===== config.mk =====
export PLATFORM = ihp-sg13g2
export DESIGN_NAME = sbox_seq_ctrl
export DESIGN_NICKNAME = d
export VERILOG_FILES = /design/src/rtl/sbox_seq_ctrl.sv
export SDC_FILE = /design/constraint.sdc
export NUM_CORES = 1
export LEC_CHECK = 0
export ABC_CLOCK_PERIOD_IN_PS = 1000
export BUFFER_PORTS_ARGS = -buffer_cell sg13g2_buf_2
export CELL_PAD_IN_SITES_DETAIL_PLACEMENT = 1
export CELL_PAD_IN_SITES_GLOBAL_PLACEMENT = 1
export CORE_MARGIN = 20
export CORE_UTILIZATION = 41
export DETAILED_ROUTE_END_ITERATION = 6
export HOLD_SLACK_MARGIN = 0.06
export PLACE_DENSITY_LB_ADDON = 0.1
export SYNTH_ARGS = -nofsm -noshare
export SYNTH_HDL_FRONTEND = slang
export SYNTH_SLANG_ARGS = --single-unit

===== constraint.sdc =====
create_clock -name clk -period 1 [get_ports clk]
set_input_delay 0.25 -clock clk [delete_from_list [all_inputs] [get_ports clk]]
set_output_delay 0.25 -clock clk [all_outputs]
set_load 0.02 [all_outputs]

===== src/rtl/sbox_seq_ctrl.sv =====
// Shares one DES S-box lookup port across all eight boxes: a 48-bit keyed word
// is walked out one 6-bit chunk per cycle and the 4-bit answers are gathered.
module sbox_seq_ctrl #(
  parameter int SB_LAT = 0
) (
  input  logic        clk,
  input  logic        rst,
  input  logic        in_valid,
  output logic        in_ready,
  input  logic [47:0] in_data,
  output logic [2:0]  sb_sel,
  output logic [5:0]  sb_addr,
  output logic        sb_req,
  input  logic [3:0]  sb_data,
  output logic        out_valid,
  input  logic        out_ready,
  output logic [31:0] out_data,
  output logic        busy
);

  typedef enum logic [1:0] {
    IDLE   = 2'd0,
    LOOKUP = 2'd1,
    DONE   = 2'd2
  } state_t;

  state_t      state_reg;
  state_t      state_next;
  logic [47:0] shadow_reg;
  logic [2:0]  issue_cnt_reg;
  logic        issue_done_reg;
  logic [2:0]  cap_cnt_reg;
  logic [5:0]  chunk [8];
  logic        accept;
  logic        capture;

  assign accept = in_valid && in_ready;

  always_ff @(posedge clk) begin
    if (rst) begin
      state_reg <= IDLE;
    end else begin
      state_reg <= state_next;
    end
  end

  always_comb begin
    state_next = state_reg;
    case (state_reg)
      IDLE: begin
        if (accept) begin
          state_next = LOOKUP;
        end
      end
      LOOKUP: begin
        if (capture && (cap_cnt_reg == 3'd7)) begin
          state_next = DONE;
        end
      end
      DONE: begin
        if (out_valid && out_ready) begin
          state_next = IDLE;
        end
      end
      default: state_next = IDLE;
    endcase
  end

  always_comb begin
    in_ready  = 1'b0;
    sb_req    = 1'b0;
    out_valid = 1'b0;
    busy      = 1'b1;
    case (state_reg)
      IDLE: begin
        in_ready = 1'b1;
        busy     = 1'b0;
      end
      LOOKUP:  sb_req    = !issue_done_reg;
      DONE:    out_valid = 1'b1;
      default: busy      = 1'b0;
    endcase
  end

  // Shadow copy lets the producer move on once the word has been accepted.
  always_ff @(posedge clk) begin
    if (rst) begin
      shadow_reg <= 48'h0;
    end else if (accept) begin
      shadow_reg <= in_data;
    end
  end

  genvar gi;
  generate
    for (gi = 0; gi < 8; gi++) begin : g_chunk
      assign chunk[gi] = shadow_reg[47-6*gi -: 6];
    end
  endgenerate

  assign sb_sel  = issue_cnt_reg;
  assign sb_addr = chunk[issue_cnt_reg];

  // Counter parks at 7 with a done flag so sb_sel/sb_addr keep their last values.
  always_ff @(posedge clk) begin
    if (rst || accept) begin
      issue_cnt_reg  <= 3'd0;
      issue_done_reg <= 1'b0;
    end else if (sb_req) begin
      if (issue_cnt_reg == 3'd7) begin
        issue_done_reg <= 1'b1;
      end else begin
        issue_cnt_reg <= issue_cnt_reg + 3'd1;
      end
    end
  end

  generate
    if (SB_LAT == 0) begin : g_comb_bank
      assign capture = sb_req;
    end else begin : g_reg_bank
      logic cap_pend_reg;

      // Cleared on reset so an abandoned lookup is never captured.
      always_ff @(posedge clk) begin
        if (rst) begin
          cap_pend_reg <= 1'b0;
        end else begin
          cap_pend_reg <= sb_req;
        end
      end

      assign capture = cap_pend_reg && (state_reg == LOOKUP);
    end
  endgenerate

  always_ff @(posedge clk) begin
    if (rst || accept) begin
      cap_cnt_reg <= 3'd0;
    end else if (capture && (cap_cnt_reg != 3'd7)) begin
      cap_cnt_reg <= cap_cnt_reg + 3'd1;
    end
  end

  generate
    for (gi = 0; gi < 8; gi++) begin : g_nib
      logic [3:0] nib_reg;

      always_ff @(posedge clk) begin
        if (rst || accept) begin
          nib_reg <= 4'h0;
        end else if (capture && (cap_cnt_reg == 3'(gi))) begin
          nib_reg <= sb_data;
        end
      end

      assign out_data[31-4*gi -: 4] = nib_reg;
    end
  endgenerate

endmodule


==> results of run 1 <==
through the flow:
stage                     TNS (ps)  setup slack [ps]   util
after floorplan              -88.7             -22.2      -
after global placement        -260             -27.4  0.509
after detailed placement      -869             -71.9  0.509
after CTS                    -4130              -368  0.583
after global routing        -14760              -426  0.627
final                        -9650              -369  0.627
layout by cell type (no fill, tap or decap):
| cell | instances |
|---|---|
| sg13g2_nor3_1 | 1 |
| sg13g2_nor2_2 | 2 |
| sg13g2_inv_2 | 1 |
| sg13g2_and4_1 | 3 |
| sg13g2_buf_4 | 19 |
| sg13g2_nand2b_2 | 1 |
| sg13g2_nand2b_1 | 37 |
| sg13g2_mux2_2 | 4 |
| sg13g2_dfrbpq_2 | 3 |
| sg13g2_a21o_2 | 1 |
| sg13g2_inv_8 | 1 |
| sg13g2_mux4_1 | 12 |
| sg13g2_nand2_1 | 1 |
| sg13g2_a21oi_2 | 25 |
| sg13g2_nor2b_1 | 4 |
| sg13g2_or2_1 | 1 |
| sg13g2_nor2_1 | 2 |
| sg13g2_buf_16 | 42 |
| sg13g2_tiehi | 89 |
| sg13g2_buf_1 | 51 |
| sg13g2_buf_2 | 110 |
| sg13g2_o21ai_1 | 48 |
| sg13g2_inv_1 | 11 |
| sg13g2_nor3_2 | 4 |
| sg13g2_a21oi_1 | 67 |
| sg13g2_and3_1 | 2 |
| sg13g2_nor4_2 | 1 |
| sg13g2_nand4_1 | 5 |
| sg13g2_nor2b_2 | 3 |
| sg13g2_buf_8 | 32 |
| sg13g2_and2_1 | 2 |
| sg13g2_dfrbpq_1 | 86 |
| sg13g2_or2_2 | 1 |
| sg13g2_nand3_1 | 54 |
| sg13g2_mux2_1 | 34 |
path summary, 6_finish.rpt:
path | slack (ps) | endpoint | start
setup / recovery | -370 | sb_addr[2] | sb_sel[1]$_SDFFE_PP0P_
hold / removal | 130 | chunk[12]$_SDFFE_PP0P_ | in_data[12]
setup reg to reg | -200 | cap_cnt_reg[0]$_SDFFE_PP0P_ | state_reg[1]$_SDFFE_PP0P_
hold reg to reg | 310 | chunk[28]$_SDFFE_PP0P_ | chunk[28]$_SDFFE_PP0P_
logic make-up (layout without fill, tap and decap cells):
group,count (synthesis),in the layout,synth area share
AO/OA/AOI/OAI,141,141,0.148
AND/OR/NAND/NOR,124,124,0.131
flip-flops,89,89,0.494
buffers and inverters,62,267,0.0967
multiplexers,50,50,0.130
other,1,89,0.000822
tightest hold or removal path, delay by kind of cell:
kind | cells | cell delay [ps]
buf+inv | 1 | 60
compound gates | 1 | 50
simple gates | 1 | 40
cell type report:
type                            instances  share of cell area
Inverter                                6             0.00358
Multi-Input combinational cell        315               0.287
Tie cell                               89              0.0490
Sequential cell                        89               0.331
Timing Repair Buffer                  229               0.265
Clock buffer                           25              0.0612
Clock inverter                          7             0.00289
repair_timing:
action                     CTS  global route
gates cloned                 0             0
setup endpoints to repair   48           100
resized for setup           60            82
pin swaps                   25            80
setup buffers               22            16
hold endpoints to repair     0             0
per-layer routing:
layer	up-vias	global-route usage
Metal3	61	0.139
Metal4	0	0.00287
Metal5	-	0
Metal2	2054	0.215
Metal1	2249	-
power by group:
| part | internal [W] | total, W | switching, W |
|---|---|---|---|
| Clock | 0.00251 | 0.00370 | 0.00120 |
| Sequential | 0.00497 | 0.00503 | 0.0000575 |
| Combinational | 0.000652 | 0.00115 | 0.000498 |
| Total | 0.00813 | 0.00988 | 0.00175 |
==> results.yml, run 1 <==
floorplanning:
  pin_count: 101
  placement_rows: 38
  floorplan.tapcells: 0
  core_area_um2: 21000
  fp.dieArea_um2: 34900
  dieWidth_um: 187
  chipHeight_um: 187
  floorplan.initialDensity: 0.420
grt:
  grt_overflow: 0
  grt_pass1_wl_um: 33500
  grt_antenna_before_repair: 0
  grt_start_max_net_pins: 17
  number_of_global_route_vias_before_repair: 4734
  grt_use_total: 0.0869
layout:
  final_cells: 760
  drive_above_1_share: 0.329
  ff_latch_area_um2: 4370
  num_antenna_cells: 0
  multi_input_comb_area_um2: 3790
  flow.area_growth_from_synthesis_pct: 49.3
  final.fill_count: 1295
  num-nets-final: 803
  layout.cell_area.non_filler_um2: 13200
  number_of_flip_flops_under_the_largest_register_name: 48
placed_design:
  detailedPlacementHpwl_um: 16800
  io_buffers: 100
  dpl.cell_count: 697
  placement.cell_area_um2: 10700
  gp_congestion: 0.518
cts:
  clock_path_buffers: 2
  tritoncts_num_sinks: 89
  clkLatencyLatePin_ps: 300
  htreeDepth: 4
  cts_root_buf: "sg13g2_buf_8"
  cts_made_buffers: 17
  tritoncts: "built"
  cts-hold-fix-buffers: 0
  cts.reportedPaths.clkPinSlew_ps: 30
logic_synthesis:
  sequential_area_share_after_synthesis: 0.494
  netlist-cell-type-count: 30
  yosysWarnings: 1
  synth_commonest_cells: "89 x sg13g2_dfrbpq_1, 88 x sg13g2_a21oi_1, 54 x sg13g2_nand3_1"
  synth_most_common_cell: "sg13g2_dfrbpq_1"
  ys_ff_latch: 89
  primary_flip_flop_cell_chosen_by_synthesis_mapping: "sg13g2_dfrbpq_1"
  syn_area_per_cell_um2: 18.9
  mappedNetlistArea_um2: 8830
  synthCells: 467
  post-synth-top-area-fraction: 0.494
  yosys-top-cells-area: "sg13g2_dfrbpq_1 49%, sg13g2_a21oi_1 9.0%, sg13g2_mux2_1 7.8%"
  synth.largest_area_cell: "sg13g2_dfrbpq_1"
drt:
  routedLengthmetal2_um: 13500
  routed-wl-metal4_um: 459
  drt_iter0_drc: 173
  detail_route.first_pass.iterations: 4
  metal3_wirelength_um: 10200
  vias_per_cell: 5.74
  drc_errors: 0
  avgRoutedWirePerCell_um: 31.8
  via_count: 4364
  drtAntennaViolNets: 0
  topRoutingLayerUsed: "Metal4"
  drt-total-wl_um: 24200
setup_path:
  cp.depth: 4
  largest_delay_contributor_family_on_the_critical_path: "multiplexers"
  r2r_worst_path_depth: 9
  cp_cell_sequence: "buf_4, mux4_1, mux2_2, buf_2"
  critPathSlowestCell: "sg13g2_mux4_1"
  crit_path_max_fanout: 3
  critical_path_start_type: "register"
  worst_setup_ep_type: "primary output"
  critical_path_buf_inv_count: 2
  worst_ep_required_time_ps: 750
  critical_path_class: "register to primary output"
  cp_data_arrival_time_ps: 1120
  cp_slowest_stage_delay_ps: 230
power_and_ir_drop:
  ir_worst_vdd_mv: 19.5
  total_leakage_power_nw: 536
  p_total_w: 0.00988
  powerDensity_nw_per_um2: 749
run_status:
  violations_in_the_final_reports: "fanout limit, setup timing"
  outcome: "finished, violations left"
sta:
  slew_viol_final: 0
  drv_fanout: 1
  timing.slew.headroom: 0.896
  finalCritPeriodShare: 1.37
  timing.final.crit_period_ps: 1370
  finClkSkew_ps: 4.03
  timing.final.hold_violations: 0
  grt_setup_unrepaired: "true"
  final.setup.worst_slack_ps: -369
  timing.hold.ws_ps: 130
  fmax_mhz: 731
  worst-slew-pin-transition_ps: 260
  timing.final.setup_violations: 96
min_path:
  hold_path_class: "primary input to register"
  holdPathStages: 3
run:
  maxCapViolCount: 0
Note: power is estimated with default switching activity, not from simulation.
==> inputs of run 2 (changes only) <==
--- a/config.mk
+++ b/config.mk
@@ -7,10 +7,10 @@
 export LEC_CHECK = 0
 export ABC_CLOCK_PERIOD_IN_PS = 1000
 export BUFFER_PORTS_ARGS = -buffer_cell sg13g2_buf_2
-export CELL_PAD_IN_SITES_DETAIL_PLACEMENT = 1
-export CELL_PAD_IN_SITES_GLOBAL_PLACEMENT = 1
+export CELL_PAD_IN_SITES_DETAIL_PLACEMENT = 0
+export CELL_PAD_IN_SITES_GLOBAL_PLACEMENT = 2
 export CORE_MARGIN = 20
-export CORE_UTILIZATION = 41
+export CORE_UTILIZATION = 35
 export DETAILED_ROUTE_END_ITERATION = 6
 export HOLD_SLACK_MARGIN = 0.06
 export PLACE_DENSITY_LB_ADDON = 0.1
==> run 2 against run 1 <==
The run still ends with fanout limit, setup timing unresolved. Via count fell by 5.3%. Core utilization fell by 9.1 points. Wire length fell by 10%. Die area rose by 13%. Critical endpoint is now sb_addr[3]. Largest cell class unchanged. Largest power group unchanged.
==> results.yml, run 2 (synthesis results as in run 1) <==
power_and_ir_drop:
  total_leakage_power_nw: 823
  powerDensity_nw_per_um2: 737
  cell_internal_pwr_w: 0.00805
  netSwitchingFraction: 0.169
  total_switching_power_w: 0.00164
  seq_power_share: 0.519
  power.share.combinational: 0.116
  ir_worst_vdd_mv: 6.99
  clkPwrFrac: 0.364
floorplanning:
  chipHeight_um: 199
  placement_rows: 41
  dieWidth_um: 199
  core_area_um2: 24500
  pin_count: 101
  floorplan.tapcells: 0
  floorplan.initialDensity: 0.360
  fp.dieArea_um2: 39600
sta:
  final.setup.worst_slack_ps: -338
  timing.final.crit_period_ps: 1340
  finalCritPeriodShare: 1.34
  timing.slew.headroom: 0.925
  fmax_mhz: 748
  slew_viol_final: 0
  worst-slew-pin-transition_ps: 187
  finClkSkew_ps: 4.21
  drv_fanout: 1
  grt_setup_unrepaired: "true"
  timing.setup.tns_ps: -3050
  timing.final.hold_violations: 0
  timing.final.setup_violations: 50
cts:
  htreeDepth: 4
  cts_made_buffers: 17
  tritoncts: "built"
  clock_path_buffers: 2
  clkLatencyLatePin_ps: 300
  cts.reportedPaths.clkPinSlew_ps: 30
  tritoncts_num_sinks: 89
  cts-hold-fix-buffers: 0
  cts_root_buf: "sg13g2_buf_8"
grt:
  number_of_global_route_vias_before_repair: 4444
  grt_start_max_net_pins: 17
  grt_pass1_wl_um: 32300
  grt_overflow: 0
  grt_use_total: 0.0738
  grt_antenna_before_repair: 0
drt:
  drtAntennaViolNets: 0
  drt-total-wl_um: 21700
  detail_route.first_pass.iterations: 4
  vias_per_cell: 5.47
  drc_errors: 0
  routed-wl-metal4_um: 212
  metal3_wirelength_um: 8990
  via_count: 4134
  drt_iter0_drc: 187
  avgRoutedWirePerCell_um: 28.7
  routedLengthmetal2_um: 12500
setup_path:
  worst_ep_required_time_ps: 750
  cp_data_arrival_time_ps: 1090
  worst_setup_ep_type: "primary output"
  crit_path_max_fanout: 3
  critPathSlowestCell: "sg13g2_mux4_1"
  cp_slowest_stage_delay_ps: 240
  r2r_worst_path_depth: 8
  critical_path_class: "register to primary output"
  critical_path_start_type: "register"
  cp_cell_sequence: "buf_2, mux4_1, mux2_2, buf_8"
layout:
  highest_count_cells_in_the_layout_ignoring_fill_and_taps: "120 x sg13g2_buf_2, 89 x sg13g2_tiehi, 85 x sg13g2_dfrbpq_1"
  mostFrequentLayoutCell: "sg13g2_buf_2"
  num-nets-final: 807
  final.fill_count: 1394
  number_of_flip_flops_under_the_largest_register_name: 48
  num_antenna_cells: 0
  postLayoutCoreUtil: 0.536
  drive_above_1_share: 0.328
  flow.area_growth_from_synthesis_pct: 48.9
min_path:
  hold_path_class: "primary input to register"
  holdPathStages: 3
placed_design:
  gp_congestion: 0.528
  io_buffers: 100
  detailedPlacementHpwl_um: 16800
  dpl_worst_slack_ps: -110
run:
  maxCapViolCount: 0
run_status:
  outcome: "finished, violations left"
  violations_in_the_final_reports: "fanout limit, setup timing"
==> run 2: changes by cell type in the layout (fill, tap and decap cells not counted) <==
cell	previous run	this run
sg13g2_buf_8	32	47
sg13g2_buf_1	51	37
sg13g2_buf_4	19	7
sg13g2_dfrbpq_1	86	85
sg13g2_a21oi_1	67	80
sg13g2_buf_16	42	39
sg13g2_buf_2	110	120
sg13g2_a21oi_2	25	12
sg13g2_dfrbpq_2	3	4
==> run 2: critical path: cells and delay by family (launching register included) <==
kind / cells / cell delay, ps
buffers and inverters: 2 / 180
muxes: 2 / 400
DFF: 1 / 210
==> run 2: what timing repair did <==
item,in CTS,in global routing
pin swaps,20,51
setup buffers,27,19
setup endpoints to repair,43,89
resized for setup,49,72
==> run 2: routing by layer <==
metal,global-route usage,up-vias,part of all wire
Metal5,0,-,0
Metal4,0.000339,0,0.0098
Metal3,0.113,35,0.41
Metal2,0.191,1854,0.58
Metal1,-,2245,-
==> run 2: metrics by stage <==
| stage | instance area [um^2] | total power (W) | hold slack [ps] | std cells |
|---|---|---|---|---|
| 2_1_floorplan | 9530 | 0.00553 | 283 | 555 |
| 3_3_place_gp | 11000 | 0.00588 | 293 | 698 |
| 3_5_place_dp | 11000 | 0.00589 | 298 | 699 |
| 4_1_cts | 12400 | 0.00958 | 105 | 748 |
| 5_1_grt | 13200 | 0.00999 | 102 | 756 |
| 6_report | 13200 | 0.00969 | 123 | 756 |
==> run 2: layout make-up <==
cell class / instances / area, um^2 / area share
tie: 89 / 646 / 0.0491
clock buffer: 17 / 749 / 0.0570
sequential: 89 / 4370 / 0.332
timing repair buffer: 233 / 3590 / 0.273
clock inverter: 7 / 38.1 / 0.00290
multi-input combinational: 315 / 3720 / 0.283
inverter: 6 / 47.2 / 0.00359
==> run 2: final timing paths <==
path | to | slack [ps] | from
max | sb_addr[3] | -340 | sb_sel[1]$_SDFFE_PP0P_
min | chunk[11]$_SDFFE_PP0P_ | 120 | in_data[11]
max reg2reg | cap_cnt_reg[1]$_SDFFE_PP0P_ | -50 | state_reg[0]$_SDFFE_PP0P_
min reg2reg | chunk[32]$_SDFFE_PP0P_ | 300 | chunk[32]$_SDFFE_PP0P_
==> run 2: power groups by stage <==
stage / clock network, W / registers, W / logic (W)
floorplan: 0 / 0.00505 / 0.000480
global placement: 0 / 0.00507 / 0.000808
detailed placement: 0 / 0.00507 / 0.000815
CTS: 0.00360 / 0.00503 / 0.000946
global route: 0.00374 / 0.00504 / 0.00121
finish: 0.00353 / 0.00503 / 0.00113
==> inputs of run 3 (changes only) <==
--- a/config.mk
+++ b/config.mk
@@ -14,6 +14,8 @@
 export DETAILED_ROUTE_END_ITERATION = 6
 export HOLD_SLACK_MARGIN = 0.06
 export PLACE_DENSITY_LB_ADDON = 0.1
+export REMOVE_ABC_BUFFERS = 1
+export SKIP_CTS_REPAIR_TIMING = 1
 export SYNTH_ARGS = -nofsm -noshare
 export SYNTH_HDL_FRONTEND = slang
 export SYNTH_SLANG_ARGS = --single-unit
==> run 3 against run 2 <==
The run still ends with fanout limit, setup timing unresolved. Sequential share of layout area is 1.5 points higher. Die area stayed put. Critical path depth is 1 higher. Clock skew is 1.2 ps higher. Non-clock buffer count is 7 lower. Maximum frequency is 0.84% lower. Clock-buffer cell count stayed put. Global-route usage is 0.85 points lower. Largest cell class unchanged.
==> results.yml, run 3 (synthesis results as in run 1) <==
run_status:
  outcome: "finished, violations left"
  violations_in_the_final_reports: "fanout limit, setup timing"
cts:
  tritoncts: "built"
  clkLatencyLatePin_ps: 300
  clock_path_buffers: 2
  htreeDepth: 4
  cts.reportedPaths.clkPinSlew_ps: 30
  cts_root_buf: "sg13g2_buf_8"
  cts_made_buffers: 17
  tritoncts_num_sinks: 89
layout:
  multi_input_comb_area_um2: 3660
  ff_latch_area_um2: 4370
  num_antenna_cells: 0
  highest_count_cells_in_the_layout_ignoring_fill_and_taps: "117 x sg13g2_buf_2, 89 x sg13g2_tiehi, 84 x sg13g2_dfrbpq_1"
  num-nets-final: 800
  drive_above_1_share: 0.307
  final.fill_count: 1410
  number_of_flip_flops_under_the_largest_register_name: 48
  layout.cell_area.non_filler_um2: 12600
  mostFrequentLayoutCell: "sg13g2_buf_2"
  flow.area_growth_from_synthesis_pct: 42.5
  final_cells: 749
power_and_ir_drop:
  p_total_w: 0.00952
  total_leakage_power_nw: 847
  netSwitchingFraction: 0.167
  seq_power_share: 0.527
  ir_worst_vdd_mv: 19.0
  power.share.combinational: 0.101
  powerDensity_nw_per_um2: 756
  cell_internal_pwr_w: 0.00793
  total_switching_power_w: 0.00159
  clkPwrFrac: 0.372
sta:
  timing.slew.headroom: 0.924
  fmax_mhz: 741
  timing.final.setup_violations: 53
  final.setup.worst_slack_ps: -349
  finalCritPeriodShare: 1.35
  finClkSkew_ps: 5.40
  grt_setup_unrepaired: "true"
  slew_viol_final: 0
  timing.hold.ws_ps: 129
  drv_fanout: 1
  worst-slew-pin-transition_ps: 191
  timing.final.hold_violations: 0
  timing.final.crit_period_ps: 1350
run:
  maxCapViolCount: 0
floorplanning:
  fp.dieArea_um2: 39600
  floorplan.tapcells: 0
  dieWidth_um: 199
  placement_rows: 41
  pin_count: 101
  chipHeight_um: 199
  core_area_um2: 24500
  floorplan.initialDensity: 0.360
drt:
  drc_errors: 0
  drt_iter0_drc: 142
  vias_per_cell: 5.30
  via_count: 3967
  detail_route.first_pass.iterations: 4
  drtAntennaViolNets: 0
  avgRoutedWirePerCell_um: 25.8
  drt-total-wl_um: 19300
setup_path:
  worst_ep_required_time_ps: 750
  worst_setup_ep_type: "primary output"
  critical_path_start_type: "register"
  worst-r2r-setup-slack_ps: -60
  crit_path_max_fanout: 8
  cp_data_arrival_time_ps: 1100
  critical_path_class: "register to primary output"
min_path:
  hold_path_class: "primary input to register"
grt:
  grt_antenna_before_repair: 0
  grt_pass1_wl_um: 29000
  grt_use_total: 0.0653
  grt_overflow: 0
  grt_start_max_net_pins: 17
  number_of_global_route_vias_before_repair: 4245
placed_design:
  io_buffers: 100
  gp_congestion: 0.504
  dpl.cell_count: 707
  placement.cell_area_um2: 10900
  detailedPlacementHpwl_um: 15300
[run 3: changes by cell type in the layout (fill, tap and decap cells not counted), sizes merged]
cell	delta
buf	-7
[run 3: power by group through the flow]
stage	registers (W)	logic [W]	clock network, W
after floorplan	0.00506	0.000312	0
after global placement	0.00506	0.000769	0
after detailed placement	0.00506	0.000776	0
after CTS	0.00501	0.000778	0.00362
after global routing	0.00502	0.00105	0.00376
final	0.00502	0.000963	0.00354
[run 3: per-stage QoR]
step	TNS [ps]	util	setup slack (ps)
finish	-3730	0.513	-349
floorplan	-48680	-	-641
global route	-6910	0.513	-424
detailed placement	-1220	0.445	-70.5
global placement	-523	0.445	-69.8
CTS	-4190	0.477	-410
[run 3: area by class of cell]
type                    instances  area share
multi-input cells             315       0.291
clock buffers                  17      0.0595
flip-flops and latches         89       0.347
clock inverters                 7     0.00303
tie cells                      89      0.0513
repair buffers                226       0.244
inverters                       6     0.00375
[run 3: worst paths after layout]
| kind | depth (start not counted) | end | start |
|---|---|---|---|
| worst max-delay path | 5 | sb_addr[4] | sb_sel[1]$_SDFFE_PP0P_ |
| worst min-delay path | 3 | chunk[3]$_SDFFE_PP0P_ | in_data[3] |
| worst max register to register | 9 | g_nib[5].nib_reg[1]$_SDFFE_PP0P_ | state_reg[0]$_SDFFE_PP0P_ |
| worst min register to register | 2 | chunk[43]$_SDFFE_PP0P_ | chunk[43]$_SDFFE_PP0P_ |
[run 3: routing by layer]
| layer | wire length [um] | share of wire | GRT usage | vias up |
|---|---|---|---|---|
| Metal1 | - | - | - | 2224 |
| Metal2 | 10800 | 0.56 | 0.162 | 1716 |
| Metal3 | 8360 | 0.43 | 0.104 | 27 |
| Metal4 | 170 | 0.0088 | 0.00158 | 0 |
| Metal5 | 0 | 0 | 0 | - |
[run 3: critical path, stage by stage (launching register included)]
cell and delay, ps:
sg13g2_dfrbpq_2 190, sg13g2_buf_8 100, sg13g2_buf_16 80, sg13g2_mux4_1 210, sg13g2_mux2_1 120, sg13g2_buf_2 100
